## src/rtl/mxv_uart_pkt_tx.sv

```systemverilog
// MxV UART packet transmitter: frames FE | LEN | CMD | payload | EF and
// serialises each byte as start, 8 data LSB-first, parity, stop.
//
// state      | meaning
// -----------+-----------------------------------------------------------
// IDLE       | line high, waiting for pkt_start
// START_BIT  | driving the start bit (0) of the current character
// DATA_BITS  | shifting out d[0]..d[7]
// PARITY_BIT | driving the parity bit
// STOP_BIT   | driving the stop bit (1); picks the next byte at its end
// WAIT_DATA  | payload byte needed but none held; line high, data_ready=1
module mxv_uart_pkt_tx #(
  parameter int WORD_LENGTH  = 8,
  parameter int CLKS_PER_BIT = 434,
  parameter int PARITY_MODE  = 0,
  parameter int MAX_PAYLOAD  = 253
) (
  input  logic                   clk,
  input  logic                   reset,
  input  logic                   pkt_start,
  input  logic [7:0]             pkt_cmd,
  input  logic [7:0]             pkt_len,
  input  logic [WORD_LENGTH-1:0] data_in,
  input  logic                   data_valid,
  output logic                   data_ready,
  output logic                   busy,
  output logic                   pkt_done,
  output logic                   pkt_err,
  output logic                   SerialOutputTx
);

  localparam logic [15:0] TIMER_RELOAD = 16'(CLKS_PER_BIT - 1);
  localparam logic [7:0]  MAX_LEN      = 8'(MAX_PAYLOAD);
  localparam logic [7:0]  HDR_BYTE     = 8'hFE;
  localparam logic [7:0]  TRL_BYTE     = 8'hEF;

  typedef enum logic [2:0] {
    IDLE, START_BIT, DATA_BITS, PARITY_BIT, STOP_BIT, WAIT_DATA
  } state_t;

  typedef enum logic [2:0] {
    PH_HDR, PH_LEN, PH_CMD, PH_PAY, PH_TRL
  } phase_t;

  state_t      state, state_nxt;
  phase_t      phase, phase_nxt, phase_follow;

  logic [15:0] bit_timer;
  logic [2:0]  bit_idx;
  logic [7:0]  shift_q;
  logic        par_q;
  logic        tx_q;
  logic [7:0]  cmd_q;
  logic [7:0]  len_q;
  logic [7:0]  pay_left;
  logic [7:0]  fetch_left;
  logic [7:0]  hold_data;
  logic        hold_full;

  logic        timer_tc;
  logic        xfer;
  logic        pay_avail;
  logic [7:0]  pay_byte;
  logic [7:0]  next_byte;
  logic [7:0]  char_byte;
  logic        char_load;
  logic        timer_load;
  logic        bit_adv;
  logic        hold_take;
  logic        pay_bypass;
  logic        accept;
  logic        reject;
  logic        done_nxt;
  logic        tx_nxt;

  function automatic logic parity_of(input logic [7:0] d);
    case (PARITY_MODE)
      1:       return ^d;
      2:       return ~^d;
      default: return 1'b1;
    endcase
  endfunction

  assign busy           = (state != IDLE);
  assign data_ready     = busy && !hold_full && (fetch_left != 8'd0);
  assign SerialOutputTx = tx_q;

  always_comb begin
    timer_tc  = (bit_timer == 16'd0);
    xfer      = data_valid && data_ready;
    pay_avail = hold_full || xfer;
    pay_byte  = hold_full ? hold_data : data_in;

    // pay_left counts payload characters not yet started
    case (phase)
      PH_HDR:         phase_follow = PH_LEN;
      PH_LEN:         phase_follow = PH_CMD;
      PH_CMD, PH_PAY: phase_follow = (pay_left != 8'd0) ? PH_PAY : PH_TRL;
      default:        phase_follow = PH_TRL;
    endcase

    case (phase_follow)
      PH_LEN:  next_byte = len_q + 8'd2;
      PH_CMD:  next_byte = cmd_q;
      PH_PAY:  next_byte = pay_byte;
      PH_TRL:  next_byte = TRL_BYTE;
      default: next_byte = HDR_BYTE;
    endcase
  end

  always_comb begin
    state_nxt  = state;
    phase_nxt  = phase;
    tx_nxt     = tx_q;
    char_load  = 1'b0;
    char_byte  = next_byte;
    timer_load = 1'b0;
    bit_adv    = 1'b0;
    hold_take  = 1'b0;
    pay_bypass = 1'b0;
    accept     = 1'b0;
    reject     = 1'b0;
    done_nxt   = 1'b0;

    case (state)
      IDLE: begin
        tx_nxt = 1'b1;
        if (pkt_start) begin
          if (pkt_len > MAX_LEN) begin
            reject = 1'b1;
          end else begin
            accept     = 1'b1;
            state_nxt  = START_BIT;
            phase_nxt  = PH_HDR;
            char_load  = 1'b1;
            char_byte  = HDR_BYTE;
            timer_load = 1'b1;
            tx_nxt     = 1'b0;
          end
        end
      end
      START_BIT: begin
        if (timer_tc) begin
          state_nxt  = DATA_BITS;
          tx_nxt     = shift_q[0];
          timer_load = 1'b1;
        end
      end
      DATA_BITS: begin
        if (timer_tc) begin
          timer_load = 1'b1;
          if (bit_idx == 3'd7) begin
            state_nxt = PARITY_BIT;
            tx_nxt    = par_q;
          end else begin
            bit_adv = 1'b1;
            tx_nxt  = shift_q[1];
          end
        end
      end
      PARITY_BIT: begin
        if (timer_tc) begin
          state_nxt  = STOP_BIT;
          tx_nxt     = 1'b1;
          timer_load = 1'b1;
        end
      end
      STOP_BIT: begin
        if (timer_tc) begin
          timer_load = 1'b1;
          if (phase == PH_TRL) begin
            state_nxt = IDLE;
            done_nxt  = 1'b1;
            tx_nxt    = 1'b1;
          end else if (phase_follow != PH_PAY || pay_avail) begin
            // a byte arriving on this very edge goes straight to the shifter
            state_nxt = START_BIT;
            phase_nxt = phase_follow;
            char_load = 1'b1;
            tx_nxt    = 1'b0;
            if (phase_follow == PH_PAY) begin
              hold_take  = hold_full;
              pay_bypass = !hold_full;
            end
          end else begin
            state_nxt = WAIT_DATA;
            phase_nxt = PH_PAY;
            tx_nxt    = 1'b1;
          end
        end
      end
      WAIT_DATA: begin
        tx_nxt = 1'b1;
        if (xfer) begin
          state_nxt  = START_BIT;
          char_load  = 1'b1;
          char_byte  = data_in;
          timer_load = 1'b1;
          pay_bypass = 1'b1;
          tx_nxt     = 1'b0;
        end
      end
      default: begin
        state_nxt = IDLE;
        tx_nxt    = 1'b1;
      end
    endcase
  end

  always_ff @(posedge clk) begin
    if (reset) begin
      state <= IDLE;
      phase <= PH_HDR;
    end else begin
      state <= state_nxt;
      phase <= phase_nxt;
    end
  end

  always_ff @(posedge clk) begin
    if (reset) begin
      tx_q       <= 1'b1;
      pkt_done   <= 1'b0;
      pkt_err    <= 1'b0;
      bit_timer  <= 16'd0;
      bit_idx    <= 3'd0;
      shift_q    <= 8'd0;
      par_q      <= 1'b1;
      cmd_q      <= 8'd0;
      len_q      <= 8'd0;
      pay_left   <= 8'd0;
      fetch_left <= 8'd0;
      hold_data  <= 8'd0;
      hold_full  <= 1'b0;
    end else begin
      tx_q     <= tx_nxt;
      pkt_done <= done_nxt;
      pkt_err  <= reject;

      if (timer_load) begin
        bit_timer <= TIMER_RELOAD;
      end else if (!timer_tc) begin
        bit_timer <= bit_timer - 16'd1;
      end

      if (accept) begin
        cmd_q      <= pkt_cmd;
        len_q      <= pkt_len;
        pay_left   <= pkt_len;
        fetch_left <= pkt_len;
      end else begin
        if (char_load && phase_nxt == PH_PAY) begin
          pay_left <= pay_left - 8'd1;
        end
        if (xfer) begin
          fetch_left <= fetch_left - 8'd1;
        end
      end

      if (char_load) begin
        shift_q <= char_byte;
        par_q   <= parity_of(char_byte);
        bit_idx <= 3'd0;
      end else if (bit_adv) begin
        shift_q <= {1'b0, shift_q[7:1]};
        bit_idx <= bit_idx + 3'd1;
      end

      if (hold_take) begin
        hold_full <= 1'b0;
      end else if (xfer && !pay_bypass) begin
        hold_full <= 1'b1;
        hold_data <= data_in;
      end
    end
  end

endmodule

```

## config.mk

```make
export PLATFORM = asap7
export DESIGN_NAME = mxv_uart_pkt_tx
export DESIGN_NICKNAME = d
export VERILOG_FILES = /design/src/rtl/mxv_uart_pkt_tx.sv
export SDC_FILE = /design/constraint.sdc
export NUM_CORES = 1
export LEC_CHECK = 0
export BUFFER_PORTS_ARGS = -buffer_cell BUFx2_ASAP7_75t_R
export CORE_MARGIN = 2
export CORE_UTILIZATION = 40
export CORNER = BC
export DETAILED_ROUTE_END_ITERATION = 12
export PLACE_DENSITY = 0.7
export RECOVER_POWER = 50
export SYNTH_ARGS = -nofsm -noshare
export SYNTH_HDL_FRONTEND = slang
export SYNTH_SLANG_ARGS = --single-unit
export TNS_END_PERCENT = 100
```

## constraint.sdc

```tcl
# times in ps, capacitances in fF
create_clock -name clk -period 820 [get_ports clk]
set_input_delay 246 -clock clk [delete_from_list [all_inputs] [get_ports clk]]
set_output_delay 246 -clock clk [all_outputs]
set_load 1 [all_outputs]
```

## asap7_excerpts/config.mk

```make
# Excerpt of asap7/config.mk
# A value set with ?= is a default, which the design's own settings replace.
export DONT_USE_CELLS          = *x1p*_ASAP7* *xp*_ASAP7*
export DONT_USE_CELLS          += SDF* ICG*
export PLACE_DENSITY ?= 0.60
export MIN_ROUTING_LAYER       ?= M2
export MIN_CLK_ROUTING_LAYER   ?= M4
export MAX_ROUTING_LAYER       ?= M7
```

## asap7_excerpts/tech.lef

```lef
# Excerpt of asap7/lef/asap7_tech_1x_201209.lef
LAYER M1
  TYPE ROUTING ;
  DIRECTION VERTICAL ;
  PITCH 0.036 ;
  WIDTH 0.018 ;
END M1
LAYER M2
  TYPE ROUTING ;
  DIRECTION HORIZONTAL ;
  WIDTH 0.018 ;
  PITCH 0.045 0.036 ;
END M2
LAYER M3
  TYPE ROUTING ;
  DIRECTION VERTICAL ;
  PITCH 0.036 ;
  WIDTH 0.018 ;
END M3
LAYER M4
  TYPE ROUTING ;
  DIRECTION HORIZONTAL ;
  PITCH 0.048 ;
  WIDTH 0.024 ;
END M4
LAYER M5
  TYPE ROUTING ;
  DIRECTION VERTICAL ;
  PITCH 0.048 ;
  WIDTH 0.024 ;
END M5
LAYER M6
  TYPE ROUTING ;
  DIRECTION HORIZONTAL ;
  PITCH 0.064 ;
  WIDTH 0.032 ;
END M6
LAYER M7
  TYPE ROUTING ;
  DIRECTION VERTICAL ;
  PITCH 0.064 ;
  WIDTH 0.032 ;
  TYPE ROUTING ;
  DIRECTION VERTICAL ;
END M7
# Excerpt of asap7/lef/asap7sc7p5t_28_R_1x_220121a.lef
SITE asap7sc7p5t
  CLASS CORE ;
  SIZE 0.054 BY 0.270 ;
END asap7sc7p5t
```

## asap7_excerpts/setRC.tcl

```tcl
# Excerpt of asap7/setRC.tcl
# Resistance in kohm and capacitance in fF, per um of wire. Final timing uses extracted values instead.
set_layer_rc -layer M2 -resistance 4.62311E-02 -capacitance 1.84542E-01
set_layer_rc -layer M3 -resistance 3.63251E-02 -capacitance 1.53955E-01
set_layer_rc -layer M4 -resistance 2.03083E-02 -capacitance 1.89434E-01
set_layer_rc -layer M5 -resistance 1.93005E-02 -capacitance 1.71593E-01
set_layer_rc -layer M6 -resistance 1.18619E-02 -capacitance 1.76146E-01
set_layer_rc -layer M7 -resistance 1.25311E-02 -capacitance 1.47030E-01
set_wire_rc -signal -resistance 3.23151E-02 -capacitance 1.73323E-01
set_wire_rc -clock -resistance 5.13971E-02 -capacitance 1.44549E-01
```

## asap7_excerpts/cells.lib

```liberty
/* An excerpt, not the whole library; the values are those that the flow read. Cells: for some kinds
   of gate, the type with the most total area after synthesis of run 1. Some cells of the worst
   setup path after layout of run 1 are included. Delay tables are given for some arcs of that path,
   cut to the rows and columns near its slews and loads. Where several tables fit an arc's edges,
   the slowest sets its delay; tables that set no delay on this path are left out. Further tables
   are examples, with their first few index points only. Units and nominal conditions, the same in
   each file, are given once. Other cells, attributes and tables are omitted. */
/* asap7/lib/NLDM/asap7sc7p5t_INVBUF_RVT_FF_nldm_220122.lib.gz */
library (asap7sc7p5t_INVBUF_RVT_FF_nldm_211120) {
  delay_model : table_lookup;
  capacitive_load_unit (1,ff);
  leakage_power_unit : "1pW";
  time_unit : "1ps";
  voltage_unit : "1V";
  nom_temperature : 0;
  nom_voltage : 0.77;
  operating_conditions (PVT_0P77V_0C) {
    process : 1;
    temperature : 0;
    voltage : 0.77;
  }
  lu_table_template (delay_template_7x7_x1) {
    variable_1 : input_net_transition;
    variable_2 : total_output_net_capacitance;
  }
  cell (BUFx2_ASAP7_75t_R) {
    area : 0.0729;
    pin (Y) {
      direction : output;
      function : "A";
      timing () {
        related_pin : "A";
        timing_sense : positive_unate;
        timing_type : combinational;
        cell_rise (delay_template_7x7_x1) {
          index_1 ("5, 10");
          index_2 ("23.04, 46.08");
          values ( \
            "42.2618, 72.6543", \
            "43.7948, 74.1835" \
          );
        }
      }
    }
    pin (A) {
      direction : input;
      capacitance : 0.577042;
      rise_capacitance : 0.577042;
      fall_capacitance : 0.576706;
    }
  }
  cell (INVx1_ASAP7_75t_R) {
    area : 0.04374;
    pin (Y) {
      direction : output;
      function : "!A";
      timing () {
        related_pin : "A";
        timing_sense : negative_unate;
        timing_type : combinational;
        cell_fall (delay_template_7x7_x1) {
          index_1 ("80, 160, 320");
          index_2 ("11.52, 23.04, 46.08");
          values ( \
            "53.035, 80.1167, 133.667", \
            "69.4384, 104.651, 159.314", \
            "90.5531, 137.12, 207.424" \
          );
        }
      }
    }
    pin (A) {
      direction : input;
      capacitance : 0.683716;
      rise_capacitance : 0.683678;
      fall_capacitance : 0.683716;
    }
  }
}
/* asap7/lib/NLDM/asap7sc7p5t_OA_RVT_FF_nldm_211120.lib.gz */
library (asap7sc7p5t_OA_RVT_FF_nldm_211120) {
  lu_table_template (delay_template_7x7_x1) {
    variable_1 : input_net_transition;
    variable_2 : total_output_net_capacitance;
  }
  cell (OA211x2_ASAP7_75t_R) {
    area : 0.11664;
    leakage_power () {
      value : 109.87;
    }
    pin (Y) {
      direction : output;
      function : "(A1 * B * C) + (A2 * B * C)";
      timing () {
        related_pin : "C";
        timing_sense : positive_unate;
        timing_type : combinational;
        when : "(A1 * A2 * B)";
        cell_fall (delay_template_7x7_x1) {
          index_1 ("80, 160, 320");
          index_2 ("1.44, 2.88, 5.76");
          values ( \
            "51.105, 54.2167, 59.0118", \
            "68.6112, 72.0345, 77.2663", \
            "94.7547, 98.6063, 104.514" \
          );
        }
      }
    }
    pin (A1) {
      direction : input;
      capacitance : 0.541166;
      rise_capacitance : 0.536639;
      fall_capacitance : 0.541166;
    }
    pin (A2) {
      direction : input;
      capacitance : 0.570419;
      rise_capacitance : 0.570067;
      fall_capacitance : 0.570419;
    }
    pin (B) {
      direction : input;
      capacitance : 0.437017;
      rise_capacitance : 0.437017;
      fall_capacitance : 0.430291;
    }
    pin (C) {
      direction : input;
      capacitance : 0.447261;
      rise_capacitance : 0.447261;
      fall_capacitance : 0.439142;
    }
  }
}
/* asap7/lib/NLDM/asap7sc7p5t_SIMPLE_RVT_FF_nldm_211120.lib.gz */
library (asap7sc7p5t_SIMPLE_RVT_FF_nldm_250407) {
  cell (AND3x1_ASAP7_75t_R) {
    area : 0.08748;
    cell_leakage_power : 64.4823;
    leakage_power () {
      value : 64.4823;
    }
    pin (Y) {
      direction : output;
      function : "(A * B * C)";
    }
    pin (A) {
      direction : input;
      capacitance : 0.653322;
      rise_capacitance : 0.652422;
      fall_capacitance : 0.653322;
    }
    pin (B) {
      direction : input;
      capacitance : 0.612447;
      rise_capacitance : 0.612447;
      fall_capacitance : 0.601276;
    }
    pin (C) {
      direction : input;
      capacitance : 0.645417;
      rise_capacitance : 0.645417;
      fall_capacitance : 0.633478;
    }
  }
  cell (NAND2x1_ASAP7_75t_R) {
    area : 0.08748;
    cell_leakage_power : 73.0228;
    leakage_power () {
      value : 73.0228;
    }
    pin (Y) {
      direction : output;
      function : "(!A) + (!B)";
    }
    pin (A) {
      direction : input;
      capacitance : 1.07898;
      rise_capacitance : 1.07898;
      fall_capacitance : 1.04531;
    }
    pin (B) {
      direction : input;
      capacitance : 1.08055;
      rise_capacitance : 1.07894;
      fall_capacitance : 1.08055;
    }
  }
}
/* asap7/lib/NLDM/asap7sc7p5t_SEQ_RVT_FF_nldm_220123.lib */
library (asap7sc7p5t_SEQ_RVT_FF_nldm_220123) {
  power_lut_template (passive_power_template_7x1) {
    variable_1 : input_transition_time;
  }
  cell (DFFHQNx1_ASAP7_75t_R) {
    area : 0.2916;
    leakage_power () {
      value : 150.698;
    }
    pin (QN) {
      direction : output;
      function : "IQN";
    }
    pin (CLK) {
      direction : input;
      capacitance : 0.52201;
      rise_capacitance : 0.517449;
      fall_capacitance : 0.52201;
      internal_power () {
        when : "(!D * !QN)";
        fall_power (passive_power_template_7x1) {
          index_1 ("5, 10, 20");
          values ( \
            "0.729938, 0.724046, 0.718802" \
          );
        }
      }
    }
    pin (D) {
      direction : input;
      capacitance : 0.62135;
      rise_capacitance : 0.62135;
      fall_capacitance : 0.619256;
    }
    ff (IQN,IQNN) {
      clocked_on : "CLK";
      next_state : "!D";
    }
  }
}
```

Yosys cells after proc, flatten, opt, wreduce, memory -nomap -nowiden

Index checks and enable logic that the tools add are counted.

$add $sub $neg: 5
Magnitude comparators: 1
Equal/unequal tests: 25
Mux-type cells: 68
Bitwise operators: 5
Reduce and logical (&&, ||, !) cells: 28

Operator list:

| kind                                                                 | number |
|---|---|
| 8-bit 2-to-1 mux                                                     | 10 |
| 3-bit 2-to-1 mux                                                     | 16 |
| 8-bit case mux with 4 select lines                                   | 1 |
| 1-bit 2-to-1 mux                                                     | 31 |
| 3-bit by 2-bit == test with 1-bit output, second input constant      | 7 |
| 9-bit 2-to-1 mux                                                     | 2 |
| 3-bit case mux with 6 select lines                                   | 1 |
| 16-bit logical NOT                                                   | 1 |
| 2-bit inequality test, second input constant                         | 8 |
| 8-bit case mux with 2 select lines                                   | 1 |
| 8-bit nonzero test                                                   | 2 |
| 16-bit by 1-bit subtractor with 16-bit output, second input constant | 1 |
| 8-bit by 1-bit subtractor with 8-bit output, second input constant   | 2 |
| 3-bit == test, second input constant                                 | 5 |
| 3-bit by 1-bit == test with 1-bit output, second input constant      | 3 |
| 3-bit case mux with 3 select lines                                   | 1 |
| 8-bit by 2-bit adder with 8-bit output, second input constant        | 1 |
| 8-bit greater-than comparator, second input constant                 | 1 |
| 8-bit AND reduction                                                  | 1 |
| 2-bit OR reduction                                                   | 4 |
| 3-bit logical NOT                                                    | 2 |
| 1-bit case mux with 3 select lines                                   | 2 |
| 1-bit case mux with 6 select lines                                   | 1 |
| 3-bit case mux with 2 select lines                                   | 1 |
| other kinds (14)                                                     | 27 |

Register bits after elaboration: 77
Input bits: 28
Output and inout bits: 5
Word-level logic and storage cells: 147

Logic depth before layout (Yosys ltp)

Gate-level depths: netlist of run 1.

Depth in word-level cells: 14
Gate-level depth with buffers: 11
Gate-level depth less buffers: 8

Least setup slack after synthesis of run 1

OpenSTA, ideal clock, no wires.

Kind: input to register
Start point: in pkt_len[6]
End point: reg pay_left[3]
Arrival time: 447.6 ps
Data required time: 805.8 ps
Setup slack: 358.2 ps
Cell stages on the path: 7
Buffers on the path: 0
Path through: AND4x1 > AOI211x1 > AO31x2 > AOI21x1 > AOI21x1 > OA211x2 > OAI22x1

Cells in the longest elaborated chain, start to end: 7
Elaborated cells on any way between the ends: 12

RTL lines:

| element                                  | line | text |
|---|---|---|
| start: declaration                       | 22   | `input logic [7:0] pkt_len,` |
| 8-bit greater-than comparator *          | 129  | `if (pkt_len > MAX_LEN) begin` |
| 3-bit 2-to-1 mux                         | 129  |  |
| 3-bit 2-to-1 mux                         | 128  | `if (pkt_start) begin` |
| 3-bit case mux with 2 select lines       | 125  | `case (state)` |
| 3-bit by 2-bit == test with 1-bit output | 252  | `if (char_load && phase_nxt == PH_PAY) begin` |
| 1-bit logical AND                        | 252  |  |
| 2-bit nonzero test (no line)             | n/a  |  |
| end signal: assignment                   | 249  | `pay_left <= pkt_len;` |
| end signal: assignment                   | 253  | `pay_left <= pay_left - 8'd1;` |
| end: declaration                         | 55   | `logic [7:0] pay_left;` |

Mark *: on every way between the ends. The rest lies on a longest branch, timed or not.
A chain may end at the register's enable or synchronous reset.

Worst setup path after layout of run 1

Start point: in reset
End point: reg hold_data[4]

RTL lines:

| element                | line | text |
|---|---|---|
| start: declaration     | 19   | `input logic reset,` |
| end signal: assignment | 273  | `hold_data <= data_in;` |
| end: declaration       | 57   | `logic [7:0] hold_data;` |

No word-level cell between the ends.

Use of the excerpt's cells after synthesis of run 1

Cells by type:

| cell type                     | number | area (µm²) |
|---|---|---|
| DFFHQNx1                      | 77     | 22.453 |
| NAND2x1                       | 54     | 4.724 |
| OA211x2                       | 35     | 4.082 |
| AND3x1                        | 32     | 2.799 |
| BUFx2                         | 23     | 1.677 |
| INVx1                         | 17     | 0.744 |
| types not in the excerpt (31) | 245    | 27.410 |
| total                         | 483    | 63.890 |

Cell delays on the worst setup path of the routed design of run 1

Extracted parasitics: loads include the wires, and delays are computed at the effective capacitance, not at the whole load.

Kind: input to register
Arrival at the input port: 246.0 ps

Arcs:

| cell type | arc    | edges        | wire delay to the input (ps) | slew at the input (ps) | load capacitance (fF) | cell delay (ps) | output arrival (ps) |
|---|---|---|---|---|---|---|---|
| BUFx2     | A -> Y | rise -> rise | 0.1                          | 0.3                    | 44.03                 | 55.2            | 301.3 |
| INVx1     | A -> Y | rise -> fall | 19.3                         | 158.9                  | 29.58                 | 115.7           | 436.2 |
| OA211x2   | C -> Y | fall -> fall | 9.5                          | 181.1                  | 0.83                  | 70.6            | 516.3 |

Arrival time: 516.4 ps
Data required time: 865.6 ps
Setup slack: 349.2 ps

==> results of run 1 <==
-- where the power goes --
part | switching (mW) | internal [mW]
logic | 0.138 | 0.141
registers | 0.0335 | 0.196
clock network | 0.0510 | 0.0601
total | 0.222 | 0.397
-- worst max path at each step --
stage / depth (start not counted) / to
floorplan: 7 / pay_left[3]
global placement: 3 / hold_data[3]
detailed placement: 3 / shift_q[2]
CTS: 3 / shift_q[2]
global route: 3 / shift_q[0]
finish: 3 / hold_data[4]
-- critical path, delay by kind of cell --
kind	cells	cell delay [ps]
compound gates	1	71
buf+inv	2	171
-- final cells by class --
type                            instances  area (um2)  area share
Timing Repair Buffer                   33        2.41      0.0348
Tap cell                               92        2.68      0.0389
Sequential cell                        77        22.5       0.325
Inverter                               18       0.816      0.0118
Clock inverter                          1      0.0729     0.00106
Multi-Input combinational cell        363        38.7       0.560
Clock buffer                           15        1.97      0.0285
-- routing by layer --
layer,wire length (um),vias to the layer above,global-route usage
M1,-,1775,-
M2,522,2447,0.130
M3,619,230,0.105
M4,115,25,0.0232
M5,26,0,0.0133
M6,0,0,0
M7,0,-,0
-- registers in the layout, summed over array words and instances (netlist names) --
name / cells
bit_timer: 16
cmd_q: 8
fetch_left: 8
hold_data: 8
len_q: 8
pay_left: 8
shift_q: 8
bit_idx: 3
phase: 3
state: 3
SerialOutputTx: 1
hold_full: 1
pkt_done: 1
pkt_err: 1
-- through the flow --
stage,power (mW),setup WS (ps),instances
after floorplan,0.487,358,483
after global placement,0.511,306,583
after detailed placement,0.514,302,583
after CTS,0.621,359,599
after global routing,0.639,342,599
final,0.619,349,599
-- cells by family after synthesis --
family | Yosys count | synth area share
AND/OR/NAND/NOR | 203 | 0.295
AO/OA/AOI/OAI | 141 | 0.264
flip-flops | 77 | 0.351
buffers and inverters | 43 | 0.0418
XOR/XNOR | 19 | 0.0477
-- cell usage after synthesis, types with 3 or more instances --
cell,number
AOI211x1,4
OA21x2,23
AO211x2,4
AOI21x1,17
OAI22x1,5
XOR2x2,7
INVx1,17
AO221x1,3
OA211x2,35
NAND2x1,54
AND5x1,4
AND3x1,32
DFFHQNx1,77
NOR2x1,27
XNOR2x2,12
OR2x2,14
AO21x1,27
AND4x1,19
OR3x1,13
AOI221x1,3
AND2x2,29
OAI21x1,11
BUFx2,23
NAND3x1,5
==> results.json, run 1 <==
{
  "synthCells": 483,
  "worstHoldPathCells": 1,
  "ys_warn_count": 1,
  "hold-worst-slack_ps": 41.0,
  "wl_per_cell_um": 2.14,
  "drtIter0Drc": 168,
  "finalCoreUtilization": 0.442,
  "ys_top_cells_by_area": "DFFHQNx1 35%, NAND2x1 7.4%, OA211x2 6.4%",
  "drtAntennaViolNets": 0,
  "cp.required_ps": 866,
  "grt_pass1_wl_um": 2050,
  "die_height_um": 16.6,
  "fin_crit_sh": 0.574,
  "insertedDiodeCount": 0,
  "slew_violations": 0,
  "clockBufferDepth": 2,
  "cts_setup_buffers": 0,
  "routed_wirelength_um": 1280,
  "power_density_nw_per_um2": 8970,
  "ys.flop_type": "DFFHQNx1",
  "p_leak_nw": 43.2,
  "rsz0062_at_grt": "false",
  "rows": 46,
  "hold_end": "bit_idx[2]",
  "timing.setup.tns_ps": 0,
  "critPathSlowestCell": "INVx1",
  "vdd_ir_drop_max_v": 0.00179,
  "clock-sinks": 77,
  "crit_path_max_fanout": 40,
  "syn_nets": 511,
  "cts_root_buffer": "BUFx4",
  "ff2ff_setup_slack_ps": 502,
  "yosysSeqAreaShare": 0.351,
  "r2r_start": "state[2]",
  "worstMarginPinSlew_ps": 208,
  "r2r_end": "pay_left[3]",
  "fin_skew_ps": 3.19,
  "stdcell_area_um2": 69.1,
  "maxSlewHeadroom": 0.351,
  "syn_to_final_growth_pct": 8.08,
  "final_cell_mix": "77 x DFFHQNx1, 54 x NAND2x1, 35 x OA211x2",
  "fin_crit_ps": 471,
  "syn_area_um2": 63.9,
  "final.fill_count": 787,
  "synth_area_per_cell_um2": 0.132,
  "worst_ep_arrival_time_ps": 516,
  "timing_hold_violations_final": 0,
  "min-delay-start": "bit_idx[2]",
  "grt_pass1_vias": 4114,
  "crit_start": "reset",
  "async_flop_share": 0,
  "cts_buffers": 9,
  "critical_path.endpoint_type": "flip-flop",
  "port_buffers": 32,
  "worstHoldPathType": "flip-flop to flip-flop",
  "cap_violations": 0,
  "cts_tree": "done",
  "path_class": "primary input to flip-flop",
  "synth-seq-cells": 77,
  "status": "finished, final reports clean",
  "grt_max_degree": 41,
  "place_area_um2": 67.1,
  "clkLatencyLatePin_ps": 48,
  "ios": 33,
  "dp_hpwl_um": 918,
  "die_x_um": 16.6,
  "drive_above_1_share": 0.361,
  "vias": 4477,
  "dr.pass1.iters": 4,
  "fmax_mhz": 2120,
  "cpPeakStageDelay_ps": 116,
  "final_common_cell": "DFFHQNx1",
  "route.detailed.drc": 0,
  "reg2reg_depth": 8,
  "avgViaCountPerCell": 7.47,
  "hold_buffers": 0,
  "die-area_um2": 277,
  "synth_top_area_share": 0.351,
  "gp_congestion": 0.577,
  "synth_cell_types": 37,
  "core_um2": 156,
  "critPathLaunchType": "primary input",
  "start_util": 0.409,
  "cts_resized": 0,
  "h-tree-depth": 3,
  "crit_chain": "BUFx2 > INVx1 > OA211x2",
  "track_usage": 0.0559,
  "fin_nets": 530,
  "setup_viol": 0,
  "yosys.area.top_type": "DFFHQNx1",
  "clk_pin_slew_ps": 17,
  "grt-ovfl-total": 0
}
No activity file was read; power rests on OpenSTA's default activity.
==> run 2: changes to the inputs <==
clock period = 460 ps   (was 820 ps; I/O delays follow)
==> results.json, run 2 (synthesis gave the netlist of run 1 again) <==
{
  "path_class": "flip-flop to output port",
  "fin_crit_sh": 0.781,
  "gp_congestion": 0.574,
  "drtIter0Drc": 114,
  "clkPwrFrac": 0.215,
  "core_um2": 156,
  "crit_path_max_fanout": 11,
  "final.fill_count": 783,
  "fin_skew_ps": 4.03,
  "fin_crit_ps": 359,
  "fin_total_pwr_mw": 1.15,
  "rows": 46,
  "die-area_um2": 277,
  "critical_path.endpoint_type": "output port",
  "power_density_nw_per_um2": 16400,
  "timing.setup.tns_ps": 0,
  "avgViaCountPerCell": 7.55,
  "ios": 33,
  "grt_pass1_vias": 4158,
  "clockBufferDepth": 2,
  "dr.pass1.iters": 3,
  "worst_ep_arrival_time_ps": 221,
  "cpPeakStageDelay_ps": 66,
  "wl_m4_um": 106,
  "worstHoldPathType": "flip-flop to flip-flop",
  "final_cell_mix": "77 x DFFHQNx1, 54 x NAND2x1, 36 x BUFx2",
  "final_common_cell": "DFFHQNx1",
  "rsz0062_at_grt": "false",
  "p_int_mw": 0.741,
  "start_util": 0.409,
  "dp_hpwl_um": 949,
  "track_usage": 0.0558,
  "fmax_mhz": 2780,
  "grt_max_degree": 38,
  "ff2ff_setup_slack_ps": 153,
  "cap_violations": 0,
  "worst-path-buf-inv": 1,
  "wl_m2_um": 525,
  "cts_buffers": 9,
  "cp.required_ps": 322,
  "wl_per_cell_um": 2.13,
  "largest_reg_flops": 16,
  "drive_above_1_share": 0.365,
  "cts_resized": 0,
  "critPathLaunchType": "flip-flop",
  "clkLatencyLatePin_ps": 50,
  "timing_hold_violations_final": 0,
  "cts_tree": "done",
  "vdd_ir_drop_max_v": 0.00307,
  "fin_nets": 533,
  "regMostFlops": "bit_timer",
  "maxSlewHeadroom": 0.478,
  "h-tree-depth": 3,
  "swShare": 0.357,
  "route.detailed.drc": 0,
  "cts_root_buffer": "BUFx4",
  "die_height_um": 16.6,
  "clk_pin_slew_ps": 21,
  "insertedDiodeCount": 0,
  "power_frac_seq": 0.355,
  "wl_m3_um": 606,
  "p_leak_nw": 44.1,
  "critPathSlowestCell": "DFFHQNx1",
  "drtAntennaViolNets": 0,
  "hold-worst-slack_ps": 40.9,
  "status": "finished, final reports clean",
  "port_buffers": 32,
  "p_switching_mw": 0.411,
  "cts_setup_buffers": 0,
  "comb_power_share": 0.430,
  "setup_viol": 0,
  "grt_pass1_wl_um": 2050,
  "hold_buffers": 0,
  "clock-sinks": 77,
  "crit_chain": "AND3x1 > AOI211x1 > BUFx2",
  "slew_violations": 0,
  "worstMarginPinSlew_ps": 167,
  "crit_family": "flip-flops",
  "syn_to_final_growth_pct": 9.74,
  "die_x_um": 16.6,
  "vias": 4544,
  "routed_wirelength_um": 1280,
  "grt-ovfl-total": 0
}
## run 2: worst paths after layout
kind,cells past startpoint,endpoint,start
min,1,bit_idx[2],bit_idx[2]
min reg2reg,1,bit_idx[2],bit_idx[2]
max,3,data_ready,state[2]
max reg2reg,7,pay_left[6],state[2]
## run 2: worst reg2reg max path, stage delays in order, from the launching register on
cell and delay [ps]:
DFFHQNx1 66, AND3x1 42, AOI211x1 34, AO31x2 32
AOI21x1 35, AOI21x1 33, OA211x2 42, OAI22x1 11
## run 2: layout make-up
| cell class | count | area, um2 | area share |
|---|---|---|---|
| multi-input combinational | 363 | 38.7 | 0.551 |
| sequential | 77 | 22.5 | 0.320 |
| tap | 92 | 2.68 | 0.0383 |
| timing repair buffer | 36 | 2.62 | 0.0374 |
| clock buffer | 12 | 2.23 | 0.0318 |
| inverter | 18 | 0.816 | 0.0116 |
| clock inverter | 4 | 0.656 | 0.00936 |
## run 2: stage by stage
stage | area (um2) | cells | setup WS, ps | utilization
6_report | 70.1 | 602 | 101 | 0.449
5_1_grt | 70.1 | 602 | 90.9 | 0.449
4_1_cts | 70.3 | 602 | 108 | 0.450
3_5_place_dp | 67.4 | 586 | 93.1 | 0.431
3_3_place_gp | 67.4 | 586 | 95.9 | 0.431
2_1_floorplan | 63.9 | 483 | 106 | -
## run 2: power groups by stage
stage               clock network [mW]  logic (mW)  registers (mW)
floorplan                            0       0.458           0.410
global placement                     0       0.492           0.419
detailed placement                   0       0.495           0.420
CTS                              0.249       0.497           0.409
global route                     0.257       0.517           0.413
finish                           0.248       0.495           0.409
## run 2: routing by layer
metal	track usage	up-vias	share of wire
M6	0	0	0
M5	0.0211	0	0.031
M4	0.0161	30	0.083
M7	0	-	0
M3	0.106	223	0.47
M2	0.129	2510	0.41
M1	-	1781	-
==> run 3: changes to the inputs <==
ABC_AREA = 1   (was default)
PLACE_DENSITY = 0.69   (was 0.7)
clock period = 369 ps   (was 460 ps; I/O delays follow)
==> results.json, run 3 <==
{
  "hold_end": "hold_data[6]",
  "syn_nets": 613,
  "worstHoldPathCells": 1,
  "vdd_ir_drop_max_v": 0.00617,
  "clkPwrFrac": 0.168,
  "die_x_um": 17.5,
  "cts_buffers": 9,
  "syn_to_final_growth_pct": 8.48,
  "clock-sinks": 77,
  "synth_area_per_cell_um2": 0.124,
  "syn_area_um2": 72.4,
  "min-delay-start": "hold_data[6]",
  "clk_pin_slew_ps": 21,
  "ys_top_cells_by_area": "DFFHQNx1 31%, NOR2x1 7.6%, AOI21x1 7.1%",
  "route.detailed.drc": 0,
  "final_cell_mix": "78 x INVx1, 77 x DFFHQNx1, 65 x NOR2x1",
  "cap_violations": 0,
  "gp_congestion": 0.554,
  "hold_buffers": 0,
  "cpPeakStageDelay_ps": 61,
  "grt_pass1_wl_um": 2230,
  "crit_family": "simple AND/OR/NAND/NOR gates",
  "p_int_mw": 1.08,
  "ys.flop_type": "DFFHQNx1",
  "fin_crit_ps": 335,
  "r2r_end": "bit_timer[3]",
  "dpl.cell_count": 698,
  "status": "finished, final reports clean",
  "rsz0062_at_grt": "false",
  "insertedDiodeCount": 0,
  "rows": 49,
  "r2r_start": "state[0]",
  "p_switching_mw": 0.767,
  "ios": 33,
  "critical_path.endpoint_type": "output port",
  "synth_common_cells": "77 x DFFHQNx1, 77 x INVx1, 63 x NOR2x1, 51 x NAND2x1, 47 x OA21x2",
  "clockBufferDepth": 2,
  "regMostFlops": "bit_timer",
  "ff2ff_setup_slack_ps": 40,
  "yosysSeqAreaShare": 0.310,
  "drtAntennaViolNets": 0,
  "grt_max_degree": 43,
  "grt_pass1_vias": 4598,
  "reg2reg_depth": 9,
  "swShare": 0.416,
  "wl_per_cell_um": 1.90,
  "fin_nets": 639,
  "die-area_um2": 305,
  "setup_viol": 0,
  "crit_path_max_fanout": 13,
  "h-tree-depth": 3,
  "power_density_nw_per_um2": 23500,
  "grt-ovfl-total": 0,
  "final_common_cell": "INVx1",
  "fin_cells": 714,
  "async_flop_share": 0,
  "critPathLaunchType": "flip-flop",
  "slew_violations": 0,
  "critPathSlowestCell": "DFFHQNx1",
  "power_frac_seq": 0.310,
  "port_buffers": 32,
  "maxSlewHeadroom": 0.560,
  "cts_tree": "done",
  "fin_crit_sh": 0.907,
  "drtIter0Drc": 50,
  "avgViaCountPerCell": 6.87,
  "fin_skew_ps": 3.33,
  "vias": 4907,
  "dr.pass1.iters": 4,
  "die_height_um": 17.5,
  "routed_wirelength_um": 1360,
  "fmax_mhz": 2990,
  "track_usage": 0.0562,
  "yosys.area.top_type": "DFFHQNx1",
  "synth_top_area_share": 0.310,
  "worst-path-buf-inv": 2,
  "dp_hpwl_um": 1050,
  "worstMarginPinSlew_ps": 141,
  "start_util": 0.409,
  "cts_setup_buffers": 0,
  "timing_hold_violations_final": 0,
  "timing.setup.tns_ps": 0,
  "crit_chain": "AND3x1 > NOR2x1 > OAI21x1 > INVx1 > BUFx2",
  "worst_ep_arrival_time_ps": 224,
  "synthCells": 585,
  "synth_cell_types": 40,
  "comb_power_share": 0.522,
  "p_leak_nw": 47.7,
  "worstHoldPathType": "flip-flop to flip-flop",
  "cts_root_buffer": "BUFx4",
  "drive_above_1_share": 0.266,
  "cts_resized": 0,
  "clkLatencyLatePin_ps": 49,
  "largest_reg_flops": 16,
  "cp.required_ps": 258,
  "core_um2": 177,
  "ys_warn_count": 1,
  "path_class": "flip-flop to output port",
  "synth-seq-cells": 77
}
==> run 3: changes by cell type in the layout (fill, tap and decap cells not counted), sizes merged, moves of 15 or more <==
cell / change
AND2: -20
AOI21: +27
OAI21: +31
NOR2: +45
OA211: -30
OA21: +24
INV: +64
AND3: -15
==> run 3: final cells by class <==
| cell class | instances | area [um2] |
|---|---|---|
| fillers | 896 | 98.6 |
| clock inverters | 4 | 0.671 |
| clock buffers | 12 | 2.23 |
| repair buffers | 37 | 2.73 |
| well taps | 98 | 2.86 |
| inverters | 82 | 3.69 |
| flip-flops and latches | 77 | 22.5 |
| multi-input cells | 404 | 43.9 |
==> run 3: metal layers <==
layer / up-vias / GRT usage / wire length, um
M4: 32 / 0.0188 / 99
M7: - / 0 / 0
M3: 194 / 0.109 / 656
M2: 2709 / 0.128 / 564
M1: 1972 / - / -
M5: 0 / 0.0164 / 40
M6: 0 / 0 / 0
==> run 3: cell families after synthesis <==
kind of cell,Yosys count,share of synthesized area
and+or+nand+nor,191,0.274
xor gates and xnor gates,23,0.0509
DFF,77,0.310
AOI/OAI and AO/OA,190,0.286
buffers and inverters,104,0.0785
==> run 3: worst max path at each step <==
stage | startpoint | to | slack [ps] | depth (start not counted)
6_report | state[0] | data_ready | 34 | 5
5_1_grt | state[0] | data_ready | 26 | 5
4_1_cts | state[0] | data_ready | 50 | 5
3_5_place_dp | pkt_len[7] | fetch_left[4] | 44 | 10
3_3_place_gp | pkt_len[7] | fetch_left[7] | 48 | 10
2_1_floorplan | pkt_len[7] | fetch_left[2] | 89 | 10
==> run 3: stage by stage <==
stage	hold WS (ps)	power, mW	util	cell area, um2	setup WS (ps)
3_5_place_dp	37.8	1.56	0.429	76.0	43.8
5_1_grt	39.8	1.91	0.443	78.5	25.6
6_report	37.8	1.85	0.443	78.5	34.4
4_1_cts	38.0	1.87	0.446	79.0	50.2
2_1_floorplan	36.5	1.49	-	72.4	89.1
3_3_place_gp	37.6	1.55	0.429	76.0	48.4
==> run 3: power by group through the flow <==
| stage | Clock, mW | Sequential, mW | Combinational [mW] |
|---|---|---|---|
| 3_5_place_dp | 0 | 0.587 | 0.976 |
| 6_report | 0.310 | 0.573 | 0.964 |
| 5_1_grt | 0.323 | 0.580 | 1.01 |
| 2_1_floorplan | 0 | 0.566 | 0.923 |
| 3_3_place_gp | 0 | 0.586 | 0.968 |
| 4_1_cts | 0.313 | 0.574 | 0.980 |
